==> src/rtl/depthwise_win_sched.sv <==
// Frame scheduler for the 5x5 depthwise stage: accepts the raster pixel stream, flags legal KxK windows
// (size + stride) with their output tags, and absorbs downstream back-pressure. Option: DWC_STALL_CNT_EN.
`default_nettype none

module depthwise_win_sched #(
  parameter int IMG_W  = 12,
  parameter int IMG_H  = 12,
  parameter int K      = 5,
  parameter int STRIDE = 1,
  parameter int CW     = 5
) (
  input  logic          clk,
  input  logic          rst_n,
  input  logic          start,
  input  logic          pix_valid,
  output logic          pix_ready,
  output logic          shift_en,
  output logic          win_valid,
  input  logic          dn_ready,
  output logic [CW-1:0] out_row,
  output logic [CW-1:0] out_col,
  output logic          busy,
  output logic          frame_done
`ifdef DWC_STALL_CNT_EN
  ,
  output logic [15:0]   stall_cnt
`endif
);

  typedef enum logic [1:0] {
    IDLE  = 2'd0,
    RUN   = 2'd1,
    DRAIN = 2'd2,
    DONE  = 2'd3
  } state_t;

  localparam logic [CW-1:0] LAST_COL = CW'(IMG_W - 1);
  localparam logic [CW-1:0] LAST_ROW = CW'(IMG_H - 1);
  localparam logic [CW-1:0] KM1      = CW'(K - 1);
  localparam logic [CW-1:0] PH_MAX   = CW'(STRIDE - 1);

  state_t        state;
  state_t        state_nxt;

  logic [CW-1:0] row;
  logic [CW-1:0] col;
  logic [CW-1:0] row_ph;
  logic [CW-1:0] col_ph;
  logic [CW-1:0] tag_row;
  logic [CW-1:0] tag_col;

  logic          accept;
  logic          start_acc;
  logic          last_pix;
  logic          row_in;
  logic          col_in;
  logic          qualify;
  logic          drain_exit;

  // A stalled window must not be overwritten, so input is blocked while it waits.
  assign pix_ready  = (state == RUN) && !(win_valid && !dn_ready);
  assign shift_en   = pix_valid && pix_ready;
  assign accept     = shift_en;
  assign start_acc  = (state == IDLE) && start;
  assign last_pix   = (row == LAST_ROW) && (col == LAST_COL);
  assign row_in     = (row >= KM1);
  assign col_in     = (col >= KM1);
  assign qualify    = accept && row_in && col_in && (row_ph == '0) && (col_ph == '0);
  assign drain_exit = (state == DRAIN) && (!win_valid || dn_ready);
  assign busy       = (state == RUN) || (state == DRAIN);

  // NOTE: sequential state uses non-blocking assignments so every flop samples pre-edge values.
  always_ff @(posedge clk or negedge rst_n) begin
    if (!rst_n) begin
      state <= IDLE;
    end else begin
      state <= state_nxt;
    end
  end

  // NOTE: the default assignment up front keeps this block free of inferred latches.
  always_comb begin
    state_nxt = state;
    case (state)
      IDLE:    if (start) state_nxt = RUN;
      RUN:     if (accept && last_pix) state_nxt = DRAIN;
      DRAIN:   if (!win_valid || dn_ready) state_nxt = DONE;
      DONE:    state_nxt = IDLE;
      default: state_nxt = IDLE;
    endcase
  end

  // Raster position plus stride phases; tag counters track the output index of the next legal window,
  // so no division is needed to produce out_row/out_col.
  always_ff @(posedge clk or negedge rst_n) begin
    if (!rst_n) begin
      row     <= '0;
      col     <= '0;
      row_ph  <= '0;
      col_ph  <= '0;
      tag_row <= '0;
      tag_col <= '0;
    end else if (start_acc) begin
      row     <= '0;
      col     <= '0;
      row_ph  <= '0;
      col_ph  <= '0;
      tag_row <= '0;
      tag_col <= '0;
    end else if (accept) begin
      if (col == LAST_COL) begin
        col     <= '0;
        col_ph  <= '0;
        tag_col <= '0;
        if (row != LAST_ROW) begin
          row <= row + CW'(1);
        end
        if (row_in) begin
          row_ph <= (row_ph == PH_MAX) ? '0 : row_ph + CW'(1);
          if (row_ph == '0) begin
            tag_row <= tag_row + CW'(1);
          end
        end
      end else begin
        col <= col + CW'(1);
        if (col_in) begin
          col_ph <= (col_ph == PH_MAX) ? '0 : col_ph + CW'(1);
          if (col_ph == '0) begin
            tag_col <= tag_col + CW'(1);
          end
        end
      end
    end
  end

  // A new qualify wins over consumption, which gives back-to-back windows at one per clock.
  always_ff @(posedge clk or negedge rst_n) begin
    if (!rst_n) begin
      win_valid <= 1'b0;
      out_row   <= '0;
      out_col   <= '0;
    end else if (qualify) begin
      win_valid <= 1'b1;
      out_row   <= tag_row;
      out_col   <= tag_col;
    end else if (dn_ready) begin
      win_valid <= 1'b0;
    end
  end

  always_ff @(posedge clk or negedge rst_n) begin
    if (!rst_n) begin
      frame_done <= 1'b0;
    end else begin
      frame_done <= drain_exit;
    end
  end

`ifdef DWC_STALL_CNT_EN
  always_ff @(posedge clk or negedge rst_n) begin
    if (!rst_n) begin
      stall_cnt <= '0;
    end else if (start_acc) begin
      stall_cnt <= '0;
    end else if (win_valid && !dn_ready && (stall_cnt != 16'hFFFF)) begin
      stall_cnt <= stall_cnt + 16'd1;
    end
  end
`endif

endmodule

`default_nettype wire

==> config.mk <==
export PLATFORM = asap7
export DESIGN_NAME = depthwise_win_sched
export DESIGN_NICKNAME = d
export VERILOG_FILES = /design/src/rtl/depthwise_win_sched.sv
export SDC_FILE = /design/constraint.sdc
export NUM_CORES = 1
export LEC_CHECK = 0
export ABC_AREA = 1
export ABC_CLOCK_PERIOD_IN_PS = 330
export BUFFER_PORTS_ARGS = -buffer_cell BUFx2_ASAP7_75t_R
export CAP_MARGIN = 20
export CORE_MARGIN = 3
export CORE_UTILIZATION = 65
export CORNER = BC
export DETAILED_ROUTE_END_ITERATION = 10
export HOLD_SLACK_MARGIN = 15.0
export PLACE_DENSITY = 0.86
export SLEW_MARGIN = 0
export SYNTH_ARGS = -nofsm -noshare
export SYNTH_HDL_FRONTEND = slang
export SYNTH_SLANG_ARGS = --single-unit
==> constraint.sdc <==
# times in ps, capacitances in fF
create_clock -name clk -period 330 [get_ports clk]
set_input_delay 66 -clock clk [delete_from_list [all_inputs] [get_ports clk]]
set_output_delay 66 -clock clk [all_outputs]
set_load 2 [all_outputs]
==> results of run 1 <==
==> cell usage in the layout, fill, tap and decap left out, drive strengths merged <==
| master | n |
|---|---|
| OA21 | 5 |
| AND2 | 15 |
| AO21 | 7 |
| AOI21 | 13 |
| NOR3 | 4 |
| NAND3 | 22 |
| OAI22 | 1 |
| XNOR2 | 1 |
| DFFASRHQN | 44 |
| NOR2 | 35 |
| AND3 | 16 |
| INV | 49 |
| OR2 | 2 |
| BUF | 28 |
| OR4 | 1 |
| OAI21 | 21 |
| XOR2 | 4 |
| NAND2 | 62 |
| AOI211 | 1 |
| TIEHI | 44 |
==> per-layer routing <==
layer | GRT usage (%) | part of all wire [%]
M3 | 9.93 | 56
M4 | 1.12 | 6.7
M7 | 0 | 0
M2 | 8.82 | 35
M6 | 0 | 0
M5 | 0.713 | 2.2
==> sequential cells by signal, indices dropped and copies added (netlist names) <==
signal,cells
win_valid,1
col,5
out_row,5
row,5
tag_col,5
state,2
col_ph,5
row_ph,5
tag_row,5
out_col,5
frame_done,1
==> power groups by stage <==
stage,clock [mW],sequential [mW],combinational (mW)
2_1_floorplan,0,0.284,0.474
3_3_place_gp,0,0.289,0.521
3_5_place_dp,0,0.290,0.526
4_1_cts,0.109,0.285,0.528
5_1_grt,0.114,0.290,0.550
6_report,0.108,0.285,0.525
==> area by class of cell <==
class                           count  area (µm²)
Multi-Input combinational cell    210        22.9
Sequential cell                    44        16.7
Fill cell                         325        15.3
Inverter                           49        2.26
Tie cell                           44        1.92
Tap cell                           58        1.69
Timing Repair Buffer               21        1.56
Clock buffer                        7       0.671
==> worst register-to-register path, stage by stage (launching register included) <==
cell	delay [ps]
DFFASRHQNx1	61
INVx1	14
NOR2x1	16
NAND3x2	30
NOR2x2	33
NAND2x1	57
NAND2x1	17
NAND2x1	11
==> stage by stage <==
| step | hold WS (ps) | utilization [%] |
|---|---|---|
| 2_1_floorplan | 38.2 | - |
| 3_3_place_gp | 39.7 | 74.6 |
| 3_5_place_dp | 40.4 | 74.6 |
| 4_1_cts | 41.0 | 75.7 |
| 5_1_grt | 42.5 | 75.7 |
| 6_report | 40.9 | 75.7 |
==> cell families after synthesis <==
group	synth area share, %
simple gates	39.3
flops	39.4
other cells	0.103
xor+xnor	1.89
buf+inv	6.57
compound gates	12.8
==> path summary, 6_finish.rpt <==
kind | startpoint | to | cells past startpoint
setup / recovery | state[1] | out_row[0] | 7
max in group asynchronous | rst_n | tag_col[3] | 1
setup reg to reg | state[1] | out_row[0] | 7
hold / removal | row_ph[1] | row_ph[1] | 1
hold reg to reg | row_ph[1] | row_ph[1] | 1
min in group asynchronous | rst_n | row[2] | 1
==> results.sh, run 1 <==
export IMPL_fin_crit_sh_pct=76.2
export IMPL_grt_first_pass_wirelength_um=1150
export IMPL_hold_viol=0
export IMPL_cp_arrival_ps=279
export IMPL_reg2reg_slack_ps=78
export IMPL_critPathMaxFanout=12
export IMPL_drt_initial_drc_count=84
export IMPL_place_gp_congestion=0.529
export IMPL_wl_m4_um=45
export IMPL_crit_required_ps=358
export IMPL_grt_overflow_total=0
export IMPL_synth_area_um2=42.4
export IMPL_yosysSeqAreaShare_pct=39.4
export IMPL_relSlewSlack_pct=56.4
export IMPL_grt_max_degree=45
export IMPL_rsz0062_at_grt="no"
export IMPL_p_total_mw=0.918
export IMPL_drc=0
export IMPL_ys_flop_type="DFFASRHQNx1"
export IMPL_vdd_ir_drop_max_mv=5.35
export IMPL_first_global_vias=2535
export IMPL_placed_area_um2=47.0
export IMPL_cts_buffers=5
export IMPL_chipWidth_um=14.1
export IMPL_routed_wl_um=675
export IMPL_syn_instance_count=309
export IMPL_ys_types=29
export IMPL_max_freq_mhz=3970
export IMPL_worst_setup_path_type="register to register"
export IMPL_critPathBufInv=1
export IMPL_worstPathCellList="INVx1 -> NOR2x1 -> NAND3x2 -> NOR2x2 -> NAND2x1 -> NAND2x1 -> NAND2x1"
export IMPL_max_cap_violations=0
export IMPL_end_kind="register"
export IMPL_post_route_min_period_ps=252
export IMPL_synth_top_area_share_pct=39.4
export IMPL_ys_seq_elements=44
export IMPL_nNetsFinal=380
export IMPL_clk_pin_slew_ps=29
export IMPL_clkLatencyLatePin_ps=40
export IMPL_initial_core_util_pct=67.3
export IMPL_ant_nets=0
export IMPL_final_design_area_no_fill_um2=47.7
export IMPL_die_area_um2=198
export IMPL_fin_ws_ps=78.4
export IMPL_switchingPower_mw=0.460
export IMPL_pin_count=20
export IMPL_switching_share_pct=50.2
export IMPL_status="finished, final reports clean"
export IMPL_port_buffers=19
export IMPL_hpwl_um=524
export IMPL_via_per_inst=6.07
export IMPL_hold_buffers=0
export IMPL_drt_pass1_iterations=2
export IMPL_p_comb_share_pct=57.2
export IMPL_ctsLongestPathBuffers=2
export IMPL_syn_to_final_growth_pct=12.5
export IMPL_start_kind="register"
export IMPL_core_area_um2=63.0
export IMPL_clock_skew_ps=3.93
export IMPL_dr_wl_m3_um=381
export IMPL_synth_top_area_cell="DFFASRHQNx1"
export IMPL_hp_class="register to register"
export IMPL_synthTopCellsByCount="55 x NAND2x1, 45 x INVx1, 44 x DFFASRHQNx1"
export IMPL_tritoncts="done"
export IMPL_grt_use_total_pct=4.31
export IMPL_synth_most_common_cell="NAND2x1"
export IMPL_placed_cells=426
export IMPL_synthArstFlopShare_pct=100
export IMPL_fp_row_count=29
export IMPL_vias=2628
export IMPL_final_cells=433
export IMPL_critPathSlowestCell="DFFASRHQNx1"
export IMPL_leakagePower_nw=23.7
export IMPL_seq_power_share_pct=31.0
export IMPL_cts_sinks=44
export IMPL_intPower_mw=0.458
export IMPL_wl_per_cell_um=1.56
export IMPL_critPathTopFamily="simple AND/OR/NAND/NOR gates"
export IMPL_power_density_nw_per_um2=19300
export IMPL_num_antenna_cells=0
export IMPL_dp_slack_ps=65.8
export IMPL_p_clk_share_pct=11.8
export IMPL_critPathMaxStageDelay_ps=61
export IMPL_finalSetupTns_ps=0
export IMPL_die_y_um=14.1
export IMPL_worst_pin_slew_ps=140
export IMPL_path_common_cell="NAND2x1"
export IMPL_cts_setup_buffers=0
export IMPL_ys_warnings_count=1
export IMPL_htreeDepth=2
export IMPL_synth_area_per_cell_um2=0.137
export IMPL_wl_m2_um=233
export IMPL_drive_gt1_share_pct=19.7
export IMPL_synth_area_leaders="DFFASRHQNx1 39%, NAND2x1 11%, NAND3x1 7.9%, NOR2x1 6.0%, OAI21x1 5.8%"
export IMPL_slew_violations=0
export IMPL_cts_root_buffer="BUFx2"
export IMPL_setup_violations=0
export IMPL_cts_resized=0
No activity file was read; power rests on OpenSTA's default activity.
==> run 2, diff against run 1 <==
--- a/config.mk
+++ b/config.mk
@@ -6,15 +6,15 @@
 export NUM_CORES = 1
 export LEC_CHECK = 0
 export ABC_AREA = 1
-export ABC_CLOCK_PERIOD_IN_PS = 330
+export ABC_CLOCK_PERIOD_IN_PS = 250
 export BUFFER_PORTS_ARGS = -buffer_cell BUFx2_ASAP7_75t_R
 export CAP_MARGIN = 20
 export CORE_MARGIN = 3
-export CORE_UTILIZATION = 65
+export CORE_UTILIZATION = 61
 export CORNER = BC
 export DETAILED_ROUTE_END_ITERATION = 10
 export HOLD_SLACK_MARGIN = 15.0
-export PLACE_DENSITY = 0.86
+export PLACE_DENSITY = 0.82
 export SLEW_MARGIN = 0
 export SYNTH_ARGS = -nofsm -noshare
 export SYNTH_HDL_FRONTEND = slang
==> constraint.sdc (replaced) <==
# times in ps, capacitances in fF
create_clock -name clk -period 250 [get_ports clk]
set_input_delay 50 -clock clk [delete_from_list [all_inputs] [get_ports clk]]
set_output_delay 50 -clock clk [all_outputs]
set_load 2 [all_outputs]
==> results.sh, run 2 (synthesized netlist as in run 1, its figures left out) <==
export IMPL_status="finished, final reports clean"
export IMPL_crit_required_ps=278
export IMPL_relSlewSlack_pct=55.4
export IMPL_slew_violations=0
export IMPL_end_kind="register"
export IMPL_placed_area_um2=47.1
export IMPL_p_total_mw=1.22
export IMPL_port_buffers=19
export IMPL_final_common_cell="NAND2x1"
export IMPL_vias=2610
export IMPL_p_clk_share_pct=12.1
export IMPL_hold_buffers=0
export IMPL_switchingPower_mw=0.610
export IMPL_cp_arrival_ps=257
export IMPL_clkLatencyLatePin_ps=41
export IMPL_die_y_um=14.3
export IMPL_reg2reg_slack_ps=21
export IMPL_leakagePower_nw=23.9
export IMPL_seq_power_share_pct=30.8
export IMPL_via_per_inst=6.00
export IMPL_worst_pin_slew_ps=143
export IMPL_cts_setup_buffers=0
export IMPL_p_comb_share_pct=57.1
export IMPL_start_kind="register"
export IMPL_critPathLaunch="state[1]"
export IMPL_switching_share_pct=50.0
export IMPL_max_cap_violations=0
export IMPL_drive_gt1_share_pct=20.2
export IMPL_critPathMaxStageDelay_ps=60
export IMPL_reg2regPathDepth=6
export IMPL_worstPathCellList="AND3x1 -> INVx5 -> AND2x2 -> INVx2 -> NAND3x1 -> NAND2x1"
export IMPL_dp_slack_ps=25.8
export IMPL_critPathMaxFanout=19
export IMPL_drt_pass1_iterations=4
export IMPL_place_gp_congestion=0.529
export IMPL_drc=0
export IMPL_pin_count=20
export IMPL_initial_core_util_pct=65.5
export IMPL_routed_wl_um=659
export IMPL_seqCellArea_um2=16.7
export IMPL_first_global_vias=2487
export IMPL_rsz0062_at_grt="no"
export IMPL_fp_row_count=29
export IMPL_placed_cells=427
export IMPL_nNetsFinal=381
export IMPL_hp_class="input port to asynchronous set/reset pin"
export IMPL_chipWidth_um=14.3
export IMPL_ctsLongestPathBuffers=2
export IMPL_final_design_area_no_fill_um2=47.8
export IMPL_hold_viol=0
export IMPL_critPathTopFamily="simple AND/OR/NAND/NOR gates"
export IMPL_crit_cells=6
export IMPL_fin_crit_sh_pct=91.6
export IMPL_grt_max_degree=45
export IMPL_cts_sinks=44
export IMPL_grt_overflow_total=0
export IMPL_fillerInstances=369
export IMPL_mostFrequentLayoutCells="55 x NAND2x1, 45 x INVx1, 44 x DFFASRHQNx1, 44 x TIEHIx1, 29 x NOR2x1"
export IMPL_r2r_start="state[1]"
export IMPL_cts_buffers=5
export IMPL_final_cells=435
export IMPL_worst_setup_path_type="register to register"
export IMPL_wl_per_cell_um=1.51
export IMPL_critPathBufInv=2
export IMPL_max_freq_mhz=4370
export IMPL_grt_first_pass_wirelength_um=1140
export IMPL_clk_pin_slew_ps=29
export IMPL_htreeDepth=2
export IMPL_hpwl_um=522
export IMPL_drt_initial_drc_count=28
export IMPL_vdd_ir_drop_max_mv=6.77
export IMPL_intPower_mw=0.609
export IMPL_multi_input_area_um2=22.9
export IMPL_syn_to_final_growth_pct=12.8
export IMPL_fin_ws_ps=21.0
export IMPL_ant_nets=0
export IMPL_num_antenna_cells=0
export IMPL_core_area_um2=64.7
export IMPL_finalSetupTns_ps=0
export IMPL_grt_use_total_pct=4.05
export IMPL_critPathSlowestCell="DFFASRHQNx1"
export IMPL_setup_violations=0
export IMPL_r2r_end="tag_row[1]"
export IMPL_clock_skew_ps=4.63
export IMPL_cts_root_buffer="BUFx2"
export IMPL_die_area_um2=205
export IMPL_post_route_min_period_ps=229
export IMPL_cts_resized=0
export IMPL_tritoncts="done"
export IMPL_power_density_nw_per_um2=25500
## run 2: cell types whose count changed in the layout (fill, tap and decap cells not counted), sizes merged
cell,previous run,this run
INV,49,50
BUF,28,29
## run 2: final cells by class
class	instances	area share, %
Multi-Input combinational cell	210	47.8
Clock inverter	1	0.152
Clock buffer	7	1.40
Timing Repair Buffer	22	3.45
Tap cell	58	3.54
Tie cell	44	4.02
Sequential cell	44	34.9
Inverter	49	4.73
## run 2: worst max path at each step
stage / to / slack (ps)
final: tag_row[1] / 21
after detailed placement: tag_row[1] / 26
after global placement: tag_row[3] / 29
after floorplan: row_ph[0] / 55
after global routing: tag_row[1] / 13
after CTS: tag_row[1] / 24
## run 2: metrics by stage
| step | utilization (%) | hold slack (ps) |
|---|---|---|
| 2_1_floorplan | - | 33.1 |
| 4_1_cts | 73.9 | 31.0 |
| 5_1_grt | 73.9 | 30.0 |
| 3_5_place_dp | 72.8 | 40.1 |
| 3_3_place_gp | 72.8 | 39.2 |
| 6_report | 73.9 | 30.4 |
## run 2: worst reg2reg max path: cells and delay by family, from the launching register on
family,cells,stage delay [ps]
AND/OR/NAND/NOR,4,108
flip-flops,1,60
buffers and inverters,2,49
## run 2: routing by layer
layer  up-vias  global-route usage, %  wire length, µm
M2        1434                   8.55              246
M3          99                   8.66              357
M7           -                      0                0
M4          24                   1.06               34
M1        1053                      -                -
M6           0                      0                0
M5           0                   1.19               20
## run 2: power groups by stage
stage          clock network [mW]  logic (mW)  registers, mW
2_1_floorplan                   0       0.625          0.375
3_3_place_gp                    0       0.692          0.381
3_5_place_dp                    0       0.698          0.383
4_1_cts                     0.150       0.701          0.376
5_1_grt                     0.158       0.731          0.381
6_report                    0.148       0.696          0.375
==> run 3, diff against run 2 <==
--- a/config.mk
+++ b/config.mk
@@ -10,12 +10,10 @@
 export BUFFER_PORTS_ARGS = -buffer_cell BUFx2_ASAP7_75t_R
 export CAP_MARGIN = 20
 export CORE_MARGIN = 3
-export CORE_UTILIZATION = 61
+export CORE_UTILIZATION = 38
 export CORNER = BC
 export DETAILED_ROUTE_END_ITERATION = 10
 export HOLD_SLACK_MARGIN = 15.0
-export PLACE_DENSITY = 0.82
-export SLEW_MARGIN = 0
 export SYNTH_ARGS = -nofsm -noshare
 export SYNTH_HDL_FRONTEND = slang
 export SYNTH_SLANG_ARGS = --single-unit
==> results.sh, run 3 (synthesized netlist as in run 1, its figures left out) <==
export IMPL_status="finished, final reports clean"
export IMPL_drt_pass1_iterations=4
export IMPL_worst_pin_slew_ps=145
export IMPL_critPathLaunch="state[1]"
export IMPL_hpwl_um=529
export IMPL_cts_buffers=5
export IMPL_grt_max_degree=45
export IMPL_initial_core_util_pct=39.2
export IMPL_final_cells=454
export IMPL_core_area_um2=108
export IMPL_setup_violations=0
export IMPL_leakagePower_nw=24.3
export IMPL_mostFrequentLayoutCells="55 x NAND2x1, 45 x INVx1, 44 x DFFASRHQNx1, 44 x TIEHIx1, 29 x NOR2x1"
export IMPL_die_y_um=16.6
export IMPL_nNetsFinal=382
export IMPL_critPathBufInv=2
export IMPL_syn_to_final_growth_pct=14.9
export IMPL_grt_use_total_pct=3.09
export IMPL_vias=2554
export IMPL_max_freq_mhz=4460
export IMPL_cts_sinks=44
export IMPL_num_antenna_cells=0
export IMPL_worstPathCellList="AND3x1 -> INVx5 -> AND2x2 -> INVx2 -> NAND3x1 -> NAND2x1"
export IMPL_clock_skew_ps=4.12
export IMPL_crit_required_ps=279
export IMPL_hold_viol=0
export IMPL_drc=0
export IMPL_final_common_cell="NAND2x1"
export IMPL_slew_violations=0
export IMPL_end_kind="register"
export IMPL_first_global_vias=2374
export IMPL_clk_pin_slew_ps=29
export IMPL_critPathMaxStageDelay_ps=61
export IMPL_rsz0062_at_grt="no"
export IMPL_r2r_end="tag_row[3]"
export IMPL_p_total_mw=1.25
export IMPL_via_per_inst=5.63
export IMPL_critPathSlowestCell="DFFASRHQNx1"
export IMPL_crit_cells=6
export IMPL_htreeDepth=2
export IMPL_hold_buffers=0
export IMPL_reg2regPathDepth=6
export IMPL_grt_first_pass_wirelength_um=1140
export IMPL_fin_crit_sh_pct=89.7
export IMPL_routed_wl_um=675
export IMPL_ant_nets=0
export IMPL_wl_per_cell_um=1.49
export IMPL_cp_endpoint="tag_row[3]"
export IMPL_fillerInstances=586
export IMPL_cp_arrival_ps=253
export IMPL_critPathTopFamily="simple AND/OR/NAND/NOR gates"
export IMPL_worst_setup_path_type="register to register"
export IMPL_ctsLongestPathBuffers=2
export IMPL_drive_gt1_share_pct=20.4
export IMPL_power_density_nw_per_um2=25700
export IMPL_cts_root_buffer="BUFx2"
export IMPL_start_kind="register"
export IMPL_finalSetupTns_ps=0
export IMPL_clkLatencyLatePin_ps=41
export IMPL_cts_resized=0
export IMPL_cts_setup_buffers=0
export IMPL_drt_initial_drc_count=11
export IMPL_chipWidth_um=16.6
export IMPL_place_gp_congestion=0.513
export IMPL_r2r_start="state[1]"
export IMPL_critPathMaxFanout=19
export IMPL_reg2reg_slack_ps=26
export IMPL_grt_overflow_total=0
export IMPL_relSlewSlack_pct=54.6
export IMPL_pin_count=20
export IMPL_fp_row_count=38
export IMPL_port_buffers=19
export IMPL_die_area_um2=274
export IMPL_post_route_min_period_ps=224
export IMPL_tritoncts="done"
export IMPL_placed_cells=446
export IMPL_final_util_pct=45.1
export IMPL_max_cap_violations=0
export IMPL_vdd_ir_drop_max_mv=6.50
export IMPL_hp_class="input port to register"
## run 3: worst min-delay path by stage
stage	to	slack, ps	from	depth (start not counted)
after CTS	win_valid	30	dn_ready	4
after global routing	win_valid	30	dn_ready	4
final	win_valid	33	dn_ready	4
after floorplan	col[0]	33	rst_n	0
after detailed placement	row_ph[1]	40	row_ph[1]	1
after global placement	row_ph[1]	39	row_ph[1]	1
## run 3: worst register-to-register path, stage delays in order, from the launching register on
cell and delay, ps:
DFFASRHQNx1 61, AND3x1 46, INVx5 26, AND2x2 38, INVx2 20, NAND3x1 12
NAND2x1 10
## run 3: cell type report
cell class	count	area (µm²)	share of cell area, %
Multi-Input combinational cell	210	22.9	47.0
Sequential cell	44	16.7	34.3
Tie cell	44	1.92	3.95
Tap cell	76	2.22	4.55
Timing Repair Buffer	23	1.74	3.56
Clock buffer	8	1.01	2.07
Inverter	49	2.26	4.64
## run 3: report_power, final
part / switching (mW) / internal (mW)
Sequential: 0.0758 / 0.299
Combinational: 0.443 / 0.248
Clock: 0.0876 / 0.0994
Total: 0.607 / 0.647
## run 3: per-stage QoR
stage / area, µm² / setup slack, ps / hold WS (ps)
2_1_floorplan: 44.3 / 55.1 / 33.1
3_3_place_gp: 47.7 / 34.6 / 39.4
3_5_place_dp: 47.7 / 30.5 / 40.3
4_1_cts: 48.7 / 27.8 / 30.2
5_1_grt: 48.7 / 18.9 / 29.6
6_report: 48.7 / 25.7 / 32.6
## run 3: layer usage
layer,vias to the layer above,track usage (%),routed length [µm]
M1,1055,-,-
M6,0,0,0
M3,60,6.10,345
M4,23,0.614,18
M2,1416,7.06,291
M5,0,1.18,20
M7,-,0,0
